File: config.mk
export PLATFORM = asap7
export DESIGN_NAME = mbus_interconnect
export DESIGN_NICKNAME = d
export VERILOG_FILES = /design/src/rtl/mbus_pkg.sv /design/src/rtl/mbus_page_decoder.sv /design/src/rtl/mbus_interconnect.sv
export SDC_FILE = /design/constraint.sdc
export NUM_CORES = 1
export LEC_CHECK = 0
export ABC_AREA = 1
export ABC_CLOCK_PERIOD_IN_PS = 200
export BUFFER_PORTS_ARGS = -buffer_cell BUFx4_ASAP7_75t_R
export CORE_MARGIN = 1
export CORE_UTILIZATION = 46
export CORNER = BC
export DETAILED_ROUTE_END_ITERATION = 12
export GPL_TIMING_DRIVEN = 0
export PLACE_DENSITY = 0.88
export SLEW_MARGIN = 5
export SYNTH_ARGS = -nofsm -noshare
export SYNTH_HDL_FRONTEND = slang
export SYNTH_HIERARCHICAL = 1
export SYNTH_MINIMUM_KEEP_SIZE = 0
export SYNTH_SLANG_ARGS = --single-unit
File: constraint.sdc
# times in ps, capacitances in fF
create_clock -name clk -period 200 [get_ports clk]
set_input_delay 10 -clock clk [delete_from_list [all_inputs] [get_ports clk]]
set_output_delay 10 -clock clk [all_outputs]
set_load 0.5 [all_outputs]
File: src/rtl/mbus_pkg.sv
// Shared types and widths for the page-decoded master bus interconnect.
package mbus_pkg;

    localparam int PAGE_W = 4;
    localparam int WAIT_W = 4;
    localparam int TMO_W  = 8;

    typedef enum logic [1:0] {
        ST_IDLE   = 2'd0,
        ST_ACCESS = 2'd1,
        ST_DONE   = 2'd2,
        ST_ERR    = 2'd3
    } state_e;

endpackage

File: src/rtl/mbus_page_decoder.sv
// Combinational page decoder: address page field to one-hot slave hit.
module mbus_page_decoder
    import mbus_pkg::*;
#(
    parameter int                        NSLAVE     = 4,
    parameter logic [NSLAVE*PAGE_W-1:0]  SLAVE_PAGE = {NSLAVE{4'h0}}
) (
    input  logic [PAGE_W-1:0] page_i,
    output logic [NSLAVE-1:0] hit_o,
    output logic              valid_o
);

    logic [NSLAVE-1:0] match_s;

    // Raw page compare per slave, then keep only the lowest-index match.
    always_comb begin
        for (int i = 0; i < NSLAVE; i++) begin
            match_s[i] = (page_i == SLAVE_PAGE[i*PAGE_W +: PAGE_W]);
        end
        hit_o   = match_s & ~(match_s - {{(NSLAVE-1){1'b0}}, 1'b1});
        valid_o = |match_s;
    end

endmodule

File: src/rtl/mbus_interconnect.sv
// Single-master to NSLAVE-slave interconnect with page decode, fixed wait
// states, slave handshake and access timeout.
module mbus_interconnect
    import mbus_pkg::*;
#(
    parameter int                        WIDTH       = 32,
    parameter int                        NSLAVE      = 4,
    parameter int                        SEL_LSB     = 12,
    parameter logic [NSLAVE*PAGE_W-1:0]  SLAVE_PAGE  = {4'hF, 4'hE, 4'hD, 4'h0},
    parameter logic [NSLAVE*WAIT_W-1:0]  WAIT_STATES = {(NSLAVE*WAIT_W){1'b0}},
    parameter int                        TIMEOUT     = 16
) (
    input  logic                    clk,
    input  logic                    reset,
    input  logic                    m_req,
    input  logic [WIDTH-1:0]        m_addr,
    input  logic [WIDTH-1:0]        m_wdata,
    input  logic                    m_wen,
    output logic [WIDTH-1:0]        m_rdata,
    output logic                    m_ready,
    output logic                    m_err,
    output logic                    busy,
    output logic [NSLAVE-1:0]       s_cs,
    output logic [WIDTH-1:0]        s_addr,
    output logic [WIDTH-1:0]        s_wdata,
    output logic                    s_wen,
    input  logic [NSLAVE*WIDTH-1:0] s_rdata,
    input  logic [NSLAVE-1:0]       s_ack
);

    state_e             state_q, state_d;
    logic [WIDTH-1:0]   addr_q, addr_d;
    logic [WIDTH-1:0]   wdata_q, wdata_d;
    logic               wen_q, wen_d;
    logic [NSLAVE-1:0]  sel_q, sel_d;
    logic [WAIT_W-1:0]  wait_q, wait_d;
    logic [TMO_W-1:0]   tmo_q, tmo_d;
    logic [WIDTH-1:0]   rdata_q, rdata_d;

    logic [NSLAVE-1:0]  hit_s;
    logic               valid_s;
    logic [WAIT_W-1:0]  ws_sel_s;
    logic [WIDTH-1:0]   rdata_sel_s;
    logic               complete_s;

    mbus_page_decoder #(
        .NSLAVE     (NSLAVE),
        .SLAVE_PAGE (SLAVE_PAGE)
    ) u_dec (
        .page_i  (m_addr[SEL_LSB +: PAGE_W]),
        .hit_o   (hit_s),
        .valid_o (valid_s)
    );

    // Wait count for the decoded slave and read data of the latched slave.
    always_comb begin
        ws_sel_s    = {WAIT_W{1'b0}};
        rdata_sel_s = {WIDTH{1'b0}};
        for (int i = 0; i < NSLAVE; i++) begin
            ws_sel_s    = ws_sel_s | (hit_s[i] ? WAIT_STATES[i*WAIT_W +: WAIT_W] : {WAIT_W{1'b0}});
            rdata_sel_s = rdata_sel_s | (sel_q[i] ? s_rdata[i*WIDTH +: WIDTH] : {WIDTH{1'b0}});
        end
        complete_s = (wait_q == {WAIT_W{1'b0}}) && ((s_ack & sel_q) != {NSLAVE{1'b0}});
    end

    // State and datapath registers.
    always_ff @(posedge clk or negedge reset) begin
        if (!reset) begin
            state_q <= ST_IDLE;
            addr_q  <= {WIDTH{1'b0}};
            wdata_q <= {WIDTH{1'b0}};
            wen_q   <= 1'b0;
            sel_q   <= {NSLAVE{1'b0}};
            wait_q  <= {WAIT_W{1'b0}};
            tmo_q   <= {TMO_W{1'b0}};
            rdata_q <= {WIDTH{1'b0}};
        end else begin
            state_q <= state_d;
            addr_q  <= addr_d;
            wdata_q <= wdata_d;
            wen_q   <= wen_d;
            sel_q   <= sel_d;
            wait_q  <= wait_d;
            tmo_q   <= tmo_d;
            rdata_q <= rdata_d;
        end
    end

    // Next-state and datapath update.
    always_comb begin
        state_d = state_q;
        addr_d  = addr_q;
        wdata_d = wdata_q;
        wen_d   = wen_q;
        sel_d   = sel_q;
        wait_d  = wait_q;
        tmo_d   = tmo_q;
        rdata_d = rdata_q;
        case (state_q)
            ST_IDLE: begin
                if (m_req) begin
                    addr_d  = m_addr;
                    wdata_d = m_wdata;
                    wen_d   = m_wen;
                    sel_d   = hit_s;
                    wait_d  = ws_sel_s;
                    tmo_d   = {TMO_W{1'b0}};
                    state_d = valid_s ? ST_ACCESS : ST_ERR;
                    // A failed read must present zero data in the ERR cycle.
                    rdata_d = (!valid_s && !m_wen) ? {WIDTH{1'b0}} : rdata_q;
                end else begin
                    state_d = ST_IDLE;
                end
            end
            ST_ACCESS: begin
                wait_d = (wait_q != {WAIT_W{1'b0}}) ? (wait_q - {{(WAIT_W-1){1'b0}}, 1'b1}) : wait_q;
                tmo_d  = tmo_q + {{(TMO_W-1){1'b0}}, 1'b1};
                if (complete_s) begin
                    state_d = ST_DONE;
                    rdata_d = wen_q ? rdata_q : rdata_sel_s;
                end else if (tmo_q == TMO_W'(TIMEOUT - 1)) begin
                    state_d = ST_ERR;
                    rdata_d = wen_q ? rdata_q : {WIDTH{1'b0}};
                end else begin
                    state_d = ST_ACCESS;
                end
            end
            ST_DONE: state_d = ST_IDLE;
            ST_ERR:  state_d = ST_IDLE;
            default: state_d = ST_IDLE;
        endcase
    end

    // Outputs decoded from registered state only.
    always_comb begin
        m_ready = 1'b0;
        m_err   = 1'b0;
        busy    = 1'b1;
        s_cs    = {NSLAVE{1'b0}};
        s_wen   = 1'b0;
        case (state_q)
            ST_IDLE:   busy = 1'b0;
            ST_ACCESS: begin
                s_cs  = sel_q;
                s_wen = wen_q & (|sel_q);
            end
            ST_DONE:   m_ready = 1'b1;
            ST_ERR: begin
                m_ready = 1'b1;
                m_err   = 1'b1;
            end
            default:   busy = 1'b0;
        endcase
    end

    assign m_rdata = rdata_q;
    assign s_addr  = addr_q;
    assign s_wdata = wdata_q;

endmodule

==> results of run 1 <==
==> where the power goes <==
| part | total [mW] | leakage, nW | internal [mW] | switching, mW |
|---|---|---|---|---|
| Combinational | 3.20 | 87.5 | 1.79 | 1.42 |
| Sequential | 1.41 | 12.5 | 1.16 | 0.247 |
| Clock | 1.02 | 4.56 | 0.603 | 0.416 |
==> metrics by stage <==
stage               util (%)  instances  area [um2]
floorplan                  -        807         100
global placement        66.8       1214         134
detailed placement      66.8       1214         134
CTS                     81.3       1547         163
global route            89.1       1752         179
finish                  89.1       1752         179
==> path summary, 6_finish.rpt <==
kind / from / cells past startpoint / slack, ps / endpoint
worst max-delay path: state_q[0]$_DFF_PN0_ / 11 / -12 / m_rdata[14]$_DFFE_PN0P_
worst min-delay path: reset / 2 / -14 / m_rdata[29]$_DFFE_PN0P_
worst max register to register: state_q[0]$_DFF_PN0_ / 11 / -12 / m_rdata[14]$_DFFE_PN0P_
worst min register to register: wait_q[3]$_DFFE_PN0P_ / 1 / 41 / wait_q[3]$_DFFE_PN0P_
max in group asynchronous: reset / 2 / 134 / s_addr[3]$_DFFE_PN0P_
min in group clk: m_addr[14] / 6 / 0.7 / sel_q[0]$_DFFE_PN0P_
==> critical path: cells and delay by family (launching register included) <==
kind	cells	cell delay [ps]
flops	1	47
buf+inv	4	61
compound gates	2	27
simple gates	5	58
==> metal layers <==
layer,up-vias,global-route usage (%)
M7,-,0
M2,5934,29.6
M3,1399,31.5
M1,4014,-
M4,263,6.60
M5,0,4.58
M6,0,0
==> logic make-up after synthesis <==
kind of cell | Yosys count
AO/OA/AOI/OAI | 224
AND/OR/NAND/NOR | 187
buffers and inverters | 164
flip-flops | 115
XOR/XNOR | 2
other | 1
==> area by class of cell <==
type                    count  area, um2  share of cell area, %
inverters                 121       5.54                   3.09
well taps                 104       3.03                   1.69
clock inverters            10      0.875                  0.488
flip-flops and latches    115       43.6                   24.3
plain buffers              42       4.42                   2.47
clock buffers              22       4.16                   2.32
tie cells                 115       5.03                   2.81
multi-input cells         413       43.2                   24.1
repair buffers            810       69.3                   38.7
==> flip-flops by register name, summed over array words and instances, names as in the netlist <==
| register | cells |
|---|---|
| tmo_q | 8 |
| wait_q | 4 |
| sel_q | 4 |
| m_rdata | 32 |
| state_q | 2 |
| s_wdata | 32 |
| wen_q | 1 |
| s_addr | 32 |
==> repair_timing <==
action,in CTS,in global routing
resized for setup,54,19
hold endpoints to repair,145,84
gates cloned,5,1
hold buffers,259,198
setup buffers,38,6
setup endpoints to repair,37,61
pin swaps,22,16
==> layout by cell type (no fill, tap or decap), types with 4 or more instances in the layout <==
| master | count |
|---|---|
| NAND2x2 | 4 |
| BUFx3 | 45 |
| AOI22x1 | 65 |
| NAND2x1 | 76 |
| DFFASRHQNx1 | 115 |
| NOR2x1 | 81 |
| TIEHIx1 | 115 |
| AO21x1 | 81 |
| BUFx2 | 480 |
| OAI21x1 | 35 |
| AND2x2 | 6 |
| AND4x1 | 4 |
| INVx5 | 4 |
| BUFx6f | 17 |
| INVx3 | 10 |
| AND3x1 | 7 |
| BUFx4 | 301 |
| AOI21x1 | 37 |
| INVx1 | 112 |
| BUFx10 | 16 |
| BUFx4f | 9 |
==> results.tsv, run 1 <==
metric	value	unit
status	complete, but fails checks	
violations	hold timing, setup timing	
dp.final_hpwl	2060	um
max_stage_delay	47	ps
fillers	563	
synth.top_cell.area_share	45.8	%
overflow	0	
num_rows	52	
syn_to_final_growth	88.2	%
end_kind	flip-flop	
fin_skew	3.14	ps
async_flop_share	100	%
grtUsageTotal	14.8	%
slowest_stage	DFFASRHQNx1	
place.gp.congestion	0.568	
syn_inst	693	
num_vias	11600	
powerDensity	31400	mW/mm2
post_drt_wl_per_cell	2.46	um
tns	-302	ps
worstSetupPathType	flip-flop to flip-flop	
syn_avg_cell_area	0.137	um2
grt_pass1_vias	9659	
numCtsBuffers	17	
leakagePower	105	nW
die_w	16.4	um
slew_viol_final	0	
synth_comb_area_leader	compound AO/OA/AOI/OAI gates	
ys.flop_type	DFFASRHQNx1	
max_slew_margin	11.3	%
synth-simple-area-share	17.6	%
worstMarginPinSlew	284	ps
rsz0062_at_grt	yes	
fin_nets	1835	
highest_layer	M5	
min-delay-path-class	primary input to async pin	
max_freq	4710	MHz
dr_wl_m3	2260	um
num_antenna_cells	0	
root_buffer	BUFx4	
clk_latency	61	ps
synth-seq-cells	115	
pre_cts_ws	-27.0	ps
synth_common_cells	INVx1 (117), DFFASRHQNx1 (115), NOR2x1 (82)	
cp-start-kind	flip-flop	
cts.sinks	115	
io_pins	304	
cp_cell_sequence	BUFx3, INVx3, NAND3x1, NOR2x1, NAND2x1, OAI21x1, AOI21x1, BUFx6f, BUFx6f, NAND2x1, NAND2x1	
layout_min_cycle_time	212	ps
worst_hold_slack	-13.8	ps
ys_seq_area_share	45.8	%
wl_m2	1100	um
clkTransAtPathRegs	11	ps
cts_max_level	4	
yosysUniqueCellTypes	26	
grt_max_degree	116	
drt_pass1_iterations	4	
synth_top_area_cell	DFFASRHQNx1	
ys_top_cells_by_area	DFFASRHQNx1 (46%), AOI22x1 (10%), NOR2x1 (7.5%), AO21x1 (7.4%), NAND2x1 (7.4%)	
cts_tree	built	
grt_pass1_wl	5000	um
yosysWarningCount	33	
start_util	47.4	%
port_buffers	303	
clock_path_buffers	2	
ant_nets	0	
setup_viol	35	
drive_above_1_share	55.2	%
synth_xor_area_share	0.337	%
syn-cell-area	95.1	um2
core	201	um2
drt_iter0_drc	229	
crit_path_frequent_cell	NAND2x1	
dieArea	268	um2
synth.most_common_cell	INVx1	
max_cap_viol_count	0	
total_power	5.63	mW
synthAdderAreaFrac	0	%
die_h	16.4	um
worst_ep_required_time	245	ps
critPathMaxFanout	7	
drc_errors	0	
drt_wl_total	4300	um
hold_viol	4	
via_per_inst	6.63	
crit_arrival	257	ps
fin_ws	-12.4	ps
wl_m4	668	um
synth_compound_area_share	27.0	%
post-route-period-util	106	%
ir_drop	11200	uV
(Power assumes the default switching activity.)
==> run 2, diff against run 1 <==
--- a/config.mk
+++ b/config.mk
@@ -6,14 +6,15 @@
 export NUM_CORES = 1
 export LEC_CHECK = 0
 export ABC_AREA = 1
-export ABC_CLOCK_PERIOD_IN_PS = 200
+export ABC_CLOCK_PERIOD_IN_PS = 267
 export BUFFER_PORTS_ARGS = -buffer_cell BUFx4_ASAP7_75t_R
 export CORE_MARGIN = 1
-export CORE_UTILIZATION = 46
+export CORE_UTILIZATION = 54
 export CORNER = BC
+export CTS_BUF_LIST = BUFx8_ASAP7_75t_R
 export DETAILED_ROUTE_END_ITERATION = 12
 export GPL_TIMING_DRIVEN = 0
-export PLACE_DENSITY = 0.88
+export PLACE_DENSITY = 0.95
 export SLEW_MARGIN = 5
 export SYNTH_ARGS = -nofsm -noshare
 export SYNTH_HDL_FRONTEND = slang
==> constraint.sdc (replaced) <==
# times in ps, capacitances in fF
create_clock -name clk -period 267 [get_ports clk]
set_input_delay 13.35 -clock clk [delete_from_list [all_inputs] [get_ports clk]]
set_output_delay 13.35 -clock clk [all_outputs]
set_load 0.5 [all_outputs]
==> run 2 against run 1 <==
  * Largest power group unchanged
  * Sequential power fell by 24%
  * Via count decreased by 16%
  * Largest cell class unchanged
  * Wire length decreased by 23%
  * Critical endpoint is now s_wen
  * The flow finishes with violations (hold timing, slew limit)
  * Count of clock-buffer cells in the layout decreased by 5
==> results.tsv, run 2 (synthesis results as in run 1) <==
metric	value	unit	change
status	complete, but fails checks		
violations	hold timing, slew limit		
drt_pass1_iterations	4		unchanged
crit_buf_inv	3		-1
core	171	um2	-15%
die_w	15.3	um	-6.8%
slowest_stage	DFFASRHQNx1		
setup_viol	0		-100%
total_power	3.53	mW	-37%
grt_max_degree	116		unchanged
die_h	15.3	um	-6.8%
seq_power_share	30.4	%	+5.4 points
final_util	90.0	%	+0.86 points
power_frac_comb	52.5	%	-4.4 points
clock_path_buffers	2		unchanged
post-route-period-util	92.4	%	
clkPwrFrac	17.1	%	-1.0 points
reg2reg_depth	9		-2
dieArea	233	um2	-13%
overflow	0		unchanged
cts.sinks	115		unchanged
cp_top_family	buffers and inverters		
drive_above_1_share	45.0	%	-10 points
drt_iter0_drc	189		-17%
fin_ws	20.4	ps	+32.8 ps
crit_arrival	233	ps	-24 ps
start_util	55.5	%	+8.1 points
max_slew_margin	-0.633	%	-12 points
io_pins	304		unchanged
placed_area	134	um2	-0.25%
clkTransAtPathRegs	12	ps	about the same
num_rows	48		-7.7%
ir_drop	8120	uV	-27%
via_per_inst	6.64		+0.21%
drc_errors	0		unchanged
fillers	546		-3.0%
worst_hold_slack	-19.2	ps	-5.44 ps
intPower	2.15	mW	-39%
syn_to_final_growth	62.2	%	
drt_wl_total	3330	um	-23%
max_cap_viol_count	0		unchanged
grt_pass1_vias	9307		-3.6%
max_stage_delay	50	ps	+3 ps
final_common_cell	BUFx4		
fin_skew	2.83	ps	-0.312 ps
layout_min_cycle_time	247	ps	
worst-path-stages	5		-6
min-delay-path-class	primary input to async pin		
dp.final_hpwl	2010	um	-2.2%
fin_nets	1551		-15%
root_buffer	BUFx8		
worst_ep_required_time	254	ps	+9 ps
numCtsBuffers	17		unchanged
max_freq	4060	MHz	
final_area	154	um2	-14%
place.gp.congestion	0.598		+5.2%
slew_viol_final	13		+13
postCtsSetupBuffers	0		-100%
pre_cts_ws	35.9	ps	+62.9 ps
powerDensity	22800	mW/mm2	-27%
port_buffers	303		unchanged
p_sw	1.38	mW	-34%
end_kind	primary output		
cp-start-kind	flip-flop		
cts_tree	built		
ant_nets	0		unchanged
critPathMaxFanout	10		+3
regToRegStartpoint	sel_q[3]$_DFFE_PN0P_		
hold_viol	6		+2
grt_pass1_wl	5050	um	+1.1%
worstSetupStartpoint	sel_q[1]$_DFFE_PN0P_		
cts_max_level	4		unchanged
worstSetupPathType	flip-flop to primary output		
leakagePower	85.0	nW	-19%
post_drt_wl_per_cell	2.28	um	-7.1%
tns	0	ps	+302 ps
grtUsageTotal	17.5	%	+2.7 points
worstMarginPinSlew	322	ps	+38.0 ps
rsz0062_at_grt	no		
num_antenna_cells	0		unchanged
num_vias	9695		-16%
cp_cell_sequence	INVx1, BUFx2, OR4x1, AND3x1, BUFx4		
clk_latency	47	ps	-14 ps
swShare	39.0	%	+2.1 points
layout_common_cells	BUFx4 (303), BUFx2 (257), INVx1 (118)		
[run 2: cell count changes in the layout (fill, tap and decap cells not counted), moves of 16 or more]
cell and change:
BUFx10 -16, BUFx6f -16, BUFx8 +16, BUFx2 -223
BUFx3 -41
[run 2: power by group through the flow]
stage	registers, mW	clock network, mW	logic [mW]
after floorplan	1.04	0	1.06
after global placement	1.06	0	1.65
after detailed placement	1.06	0	1.67
after CTS	1.05	0.597	1.79
after global routing	1.08	0.624	1.91
final	1.07	0.603	1.85
[run 2: layout make-up]
cell class | instances | area (um2) | area share [%]
inverters | 121 | 5.37 | 3.48
well taps | 96 | 2.80 | 1.81
flip-flops and latches | 115 | 43.6 | 28.2
clock inverters | 15 | 1.31 | 0.850
multi-input cells | 413 | 42.7 | 27.7
tie cells | 115 | 5.03 | 3.26
repair buffers | 525 | 47.1 | 30.5
clock buffers | 17 | 2.97 | 1.93
plain buffers | 43 | 3.40 | 2.20
[run 2: layer usage]
layer	routed length (um)	track usage, %	up-vias
M7	0	0	-
M6	0	0	0
M5	168	5.63	0
M4	609	7.95	177
M3	1620	36.5	1086
M2	932	35.6	4986
M1	-	-	3446
[run 2: path summary, 6_finish.rpt]
path	end	slack, ps
max in group asynchronous	s_addr[18]$_DFFE_PN0P_	190
setup reg to reg	m_rdata[0]$_DFFE_PN0P_	23
hold / removal	m_rdata[22]$_DFFE_PN0P_	-19
min in group clk	s_addr[14]$_DFFE_PN0P_	2
setup / recovery	s_wen	20
hold reg to reg	wait_q[3]$_DFFE_PN0P_	40
[run 2: what timing repair did]
action,in CTS,in global routing
hold buffers,222,0
gates resized for setup,0,0
hold endpoints to repair,99,0
endpoints found under the setup margin,0,0
[run 2: stage by stage]
step,instances,hold slack (ps)
global route,1460,0.559
CTS,1460,0.502
floorplan,807,-3.55
global placement,1206,33.6
finish,1460,-19.2
detailed placement,1206,33.8
==> run 3, diff against run 2 <==
--- a/config.mk
+++ b/config.mk
@@ -7,14 +7,14 @@
 export LEC_CHECK = 0
 export ABC_AREA = 1
 export ABC_CLOCK_PERIOD_IN_PS = 267
-export BUFFER_PORTS_ARGS = -buffer_cell BUFx4_ASAP7_75t_R
+export BUFFER_PORTS_ARGS = -buffer_cell BUFx2_ASAP7_75t_R
 export CORE_MARGIN = 1
 export CORE_UTILIZATION = 54
 export CORNER = BC
 export CTS_BUF_LIST = BUFx8_ASAP7_75t_R
 export DETAILED_ROUTE_END_ITERATION = 12
 export GPL_TIMING_DRIVEN = 0
-export PLACE_DENSITY = 0.95
+export PLACE_DENSITY_LB_ADDON = 0.25
 export SLEW_MARGIN = 5
 export SYNTH_ARGS = -nofsm -noshare
 export SYNTH_HDL_FRONTEND = slang
==> run 3 against run 2 <==
  * The run now ends clean
  * Fmax up 0.93%
  * Hold slack better by 20 ps
  * Cell area fell by 4.7%
  * Sequential cell count unchanged
  * Non-clock buffer count increased by 12
  * Sequential share of layout area grew 1.4 points
  * Sequential power is essentially flat
  * Core utilization decreased by 4.2 points
  * Cell count grew 0.82%
  * Wire length decreased by 9.9%
  * Via count is 2.3% lower
  * Critical path depth grew 4
  * Largest cell class is now registers
==> results.tsv, run 3 (synthesis results as in run 1) <==
metric	value	unit	change
status	completed		
worst_ep_required_time	300	ps	+47 ps
worstSetupPathType	flip-flop to flip-flop		
slew_viol_final	0		-13
max_cap_viol_count	0		unchanged
drive_above_1_share	45.5	%	+0.48 points
fin_ws	22.7	ps	+2.28 ps
core	171	um2	unchanged
num_rows	48		unchanged
start_util	55.5	%	unchanged
ant_nets	0		unchanged
grt_pass1_wl	4650	um	-8.0%
placed_area	126	um2	-6.1%
setup_viol	0		unchanged
hold-path-endpoint	m_rdata[25]$_DFFE_PN0P_		
clock_path_buffers	2		unchanged
worstMarginPinSlew	84.5	ps	-237 ps
fillers	642		+18%
clk_latency	48	ps	about the same
layout_common_cells	BUFx2 (569), INVx1 (118), DFFASRHQNx1 (115), TIEHIx1 (115), NOR2x1 (82)		
drc_errors	0		unchanged
max_slew_margin	73.6	%	+74 points
num_vias	9475		-2.3%
layout_min_cycle_time	244	ps	-2.28 ps
root_buffer	BUFx8		
syn_to_final_growth	54.6	%	
ir_drop	8060	uV	-0.75%
min_path_cells	6		
cp-start-kind	flip-flop		
crit_arrival	278	ps	+44 ps
regToRegStartpoint	sel_q[0]$_DFFE_PN0P_		
tns	0	ps	unchanged
drt_iter0_drc	164		-13%
via_per_inst	6.44		-3.1%
fin_skew	3.40	ps	+0.564 ps
post-route-period-util	91.5	%	-0.85 points
min-delay-path-class	primary input to flip-flop		
drt_wl_total	3000	um	-9.9%
io_pins	304		unchanged
r2r_slack	23	ps	about the same
overflow	0		unchanged
post_drt_wl_per_cell	2.04	um	-11%
clkTransAtPathRegs	12	ps	about the same
final_util	85.8	%	-4.2 points
drt_pass1_iterations	4		unchanged
die_w	15.3	um	unchanged
dp.final_hpwl	1880	um	-6.5%
powerDensity	22800	mW/mm2	-0.10%
final_area	147	um2	-4.7%
grt_max_degree	60		-48%
final_common_cell	BUFx2		
num_antenna_cells	0		unchanged
cts.sinks	115		unchanged
critPathMaxFanout	10		unchanged
grt_pass1_vias	9259		-0.52%
dieArea	233	um2	unchanged
cts_max_level	4		unchanged
r2r-end	m_rdata[10]$_DFFE_PN0P_		
cts_tree	built		
place.gp.congestion	0.601		+0.50%
fin_nets	1563		+0.77%
max_freq	4090	MHz	+0.93%
die_h	15.3	um	unchanged
reg2reg_depth	9		unchanged
worstHoldStart	s_rdata[25]		
numCtsBuffers	17		unchanged
grtUsageTotal	15.7	%	-1.7 points
rsz0062_at_grt	no		
hold_viol	0		-6
port_buffers	303		unchanged
pre_cts_ws	35.6	ps	-0.323 ps
leakagePower	76.6	nW	-9.9%
end_kind	flip-flop		
run 3: cell types whose count changed in the layout (fill, tap and decap cells not counted), sizes merged:
| cell | before | now |
|---|---|---|
| BUF | 585 | 599 |
| INV | 135 | 133 |
run 3: routing by layer:
| metal | wire length (um) | share of wire (%) | global-route usage [%] |
|---|---|---|---|
| M7 | 0 | 0 | 0 |
| M4 | 519 | 17 | 7.56 |
| M2 | 885 | 29 | 32.5 |
| M6 | 0 | 0 | 0 |
| M3 | 1450 | 48 | 32.3 |
| M5 | 145 | 4.8 | 4.95 |
run 3: how the worst max path moves through the flow:
stage / start / cells after the start / endpoint / slack (ps)
after global placement: state_q[0]$_DFF_PN0_ / 9 / m_rdata[15]$_DFFE_PN0P_ / 37
final: sel_q[0]$_DFFE_PN0P_ / 9 / m_rdata[10]$_DFFE_PN0P_ / 23
after CTS: sel_q[3]$_DFFE_PN0P_ / 9 / m_rdata[19]$_DFFE_PN0P_ / 28
after detailed placement: state_q[0]$_DFF_PN0_ / 9 / m_rdata[9]$_DFFE_PN0P_ / 36
after global routing: sel_q[3]$_DFFE_PN0P_ / 9 / m_rdata[8]$_DFFE_PN0P_ / 14
after floorplan: state_q[0]$_DFF_PN0_ / 9 / m_rdata[0]$_DFFE_PN0P_ / 56
run 3: repair_timing:
item / 4_1_cts / 5_1_grt
hold buffers: 230 / 2
resized for setup: 0 / 0
setup buffers: 0 / 0
setup endpoints to repair: 0 / 0
hold endpoints to repair: 156 / 2
run 3: metrics by stage:
step	cells	hold slack (ps)	power, mW
global placement	1206	28.0	2.53
detailed placement	1208	7.85	2.55
CTS	1470	0.692	3.29
floorplan	807	-3.55	2.09
finish	1472	0.310	3.36
global route	1472	0.325	3.45
run 3: worst max-delay path, cell delays in order (launching register included):
cell         delay [ps]
DFFASRHQNx1          46
INVx1                39
AOI22x1              16
AOI21x1              13
NAND2x1              20
BUFx2                36
AOI21x1              17
BUFx2                17
OAI21x1               8
NAND2x1               9
run 3: power breakdown:
group	internal (mW)	leakage (nW)	switching, mW
Clock	0.345	3.61	0.290
Sequential	0.869	12.5	0.199
Combinational	0.797	60.4	0.858
Total	2.01	76.6	1.35
run 3: final cells by class:
| type | count | area, um2 | share of cell area [%] |
|---|---|---|---|
| multi-input cells | 413 | 42.7 | 29.1 |
| clock buffers | 19 | 3.32 | 2.26 |
| tie cells | 115 | 5.03 | 3.42 |
| clock inverters | 13 | 1.22 | 0.832 |
| inverters | 121 | 5.37 | 3.65 |
| repair buffers | 537 | 39.7 | 27.0 |
| well taps | 96 | 2.80 | 1.90 |
| flip-flops and latches | 115 | 43.6 | 29.6 |
| plain buffers | 43 | 3.40 | 2.31 |
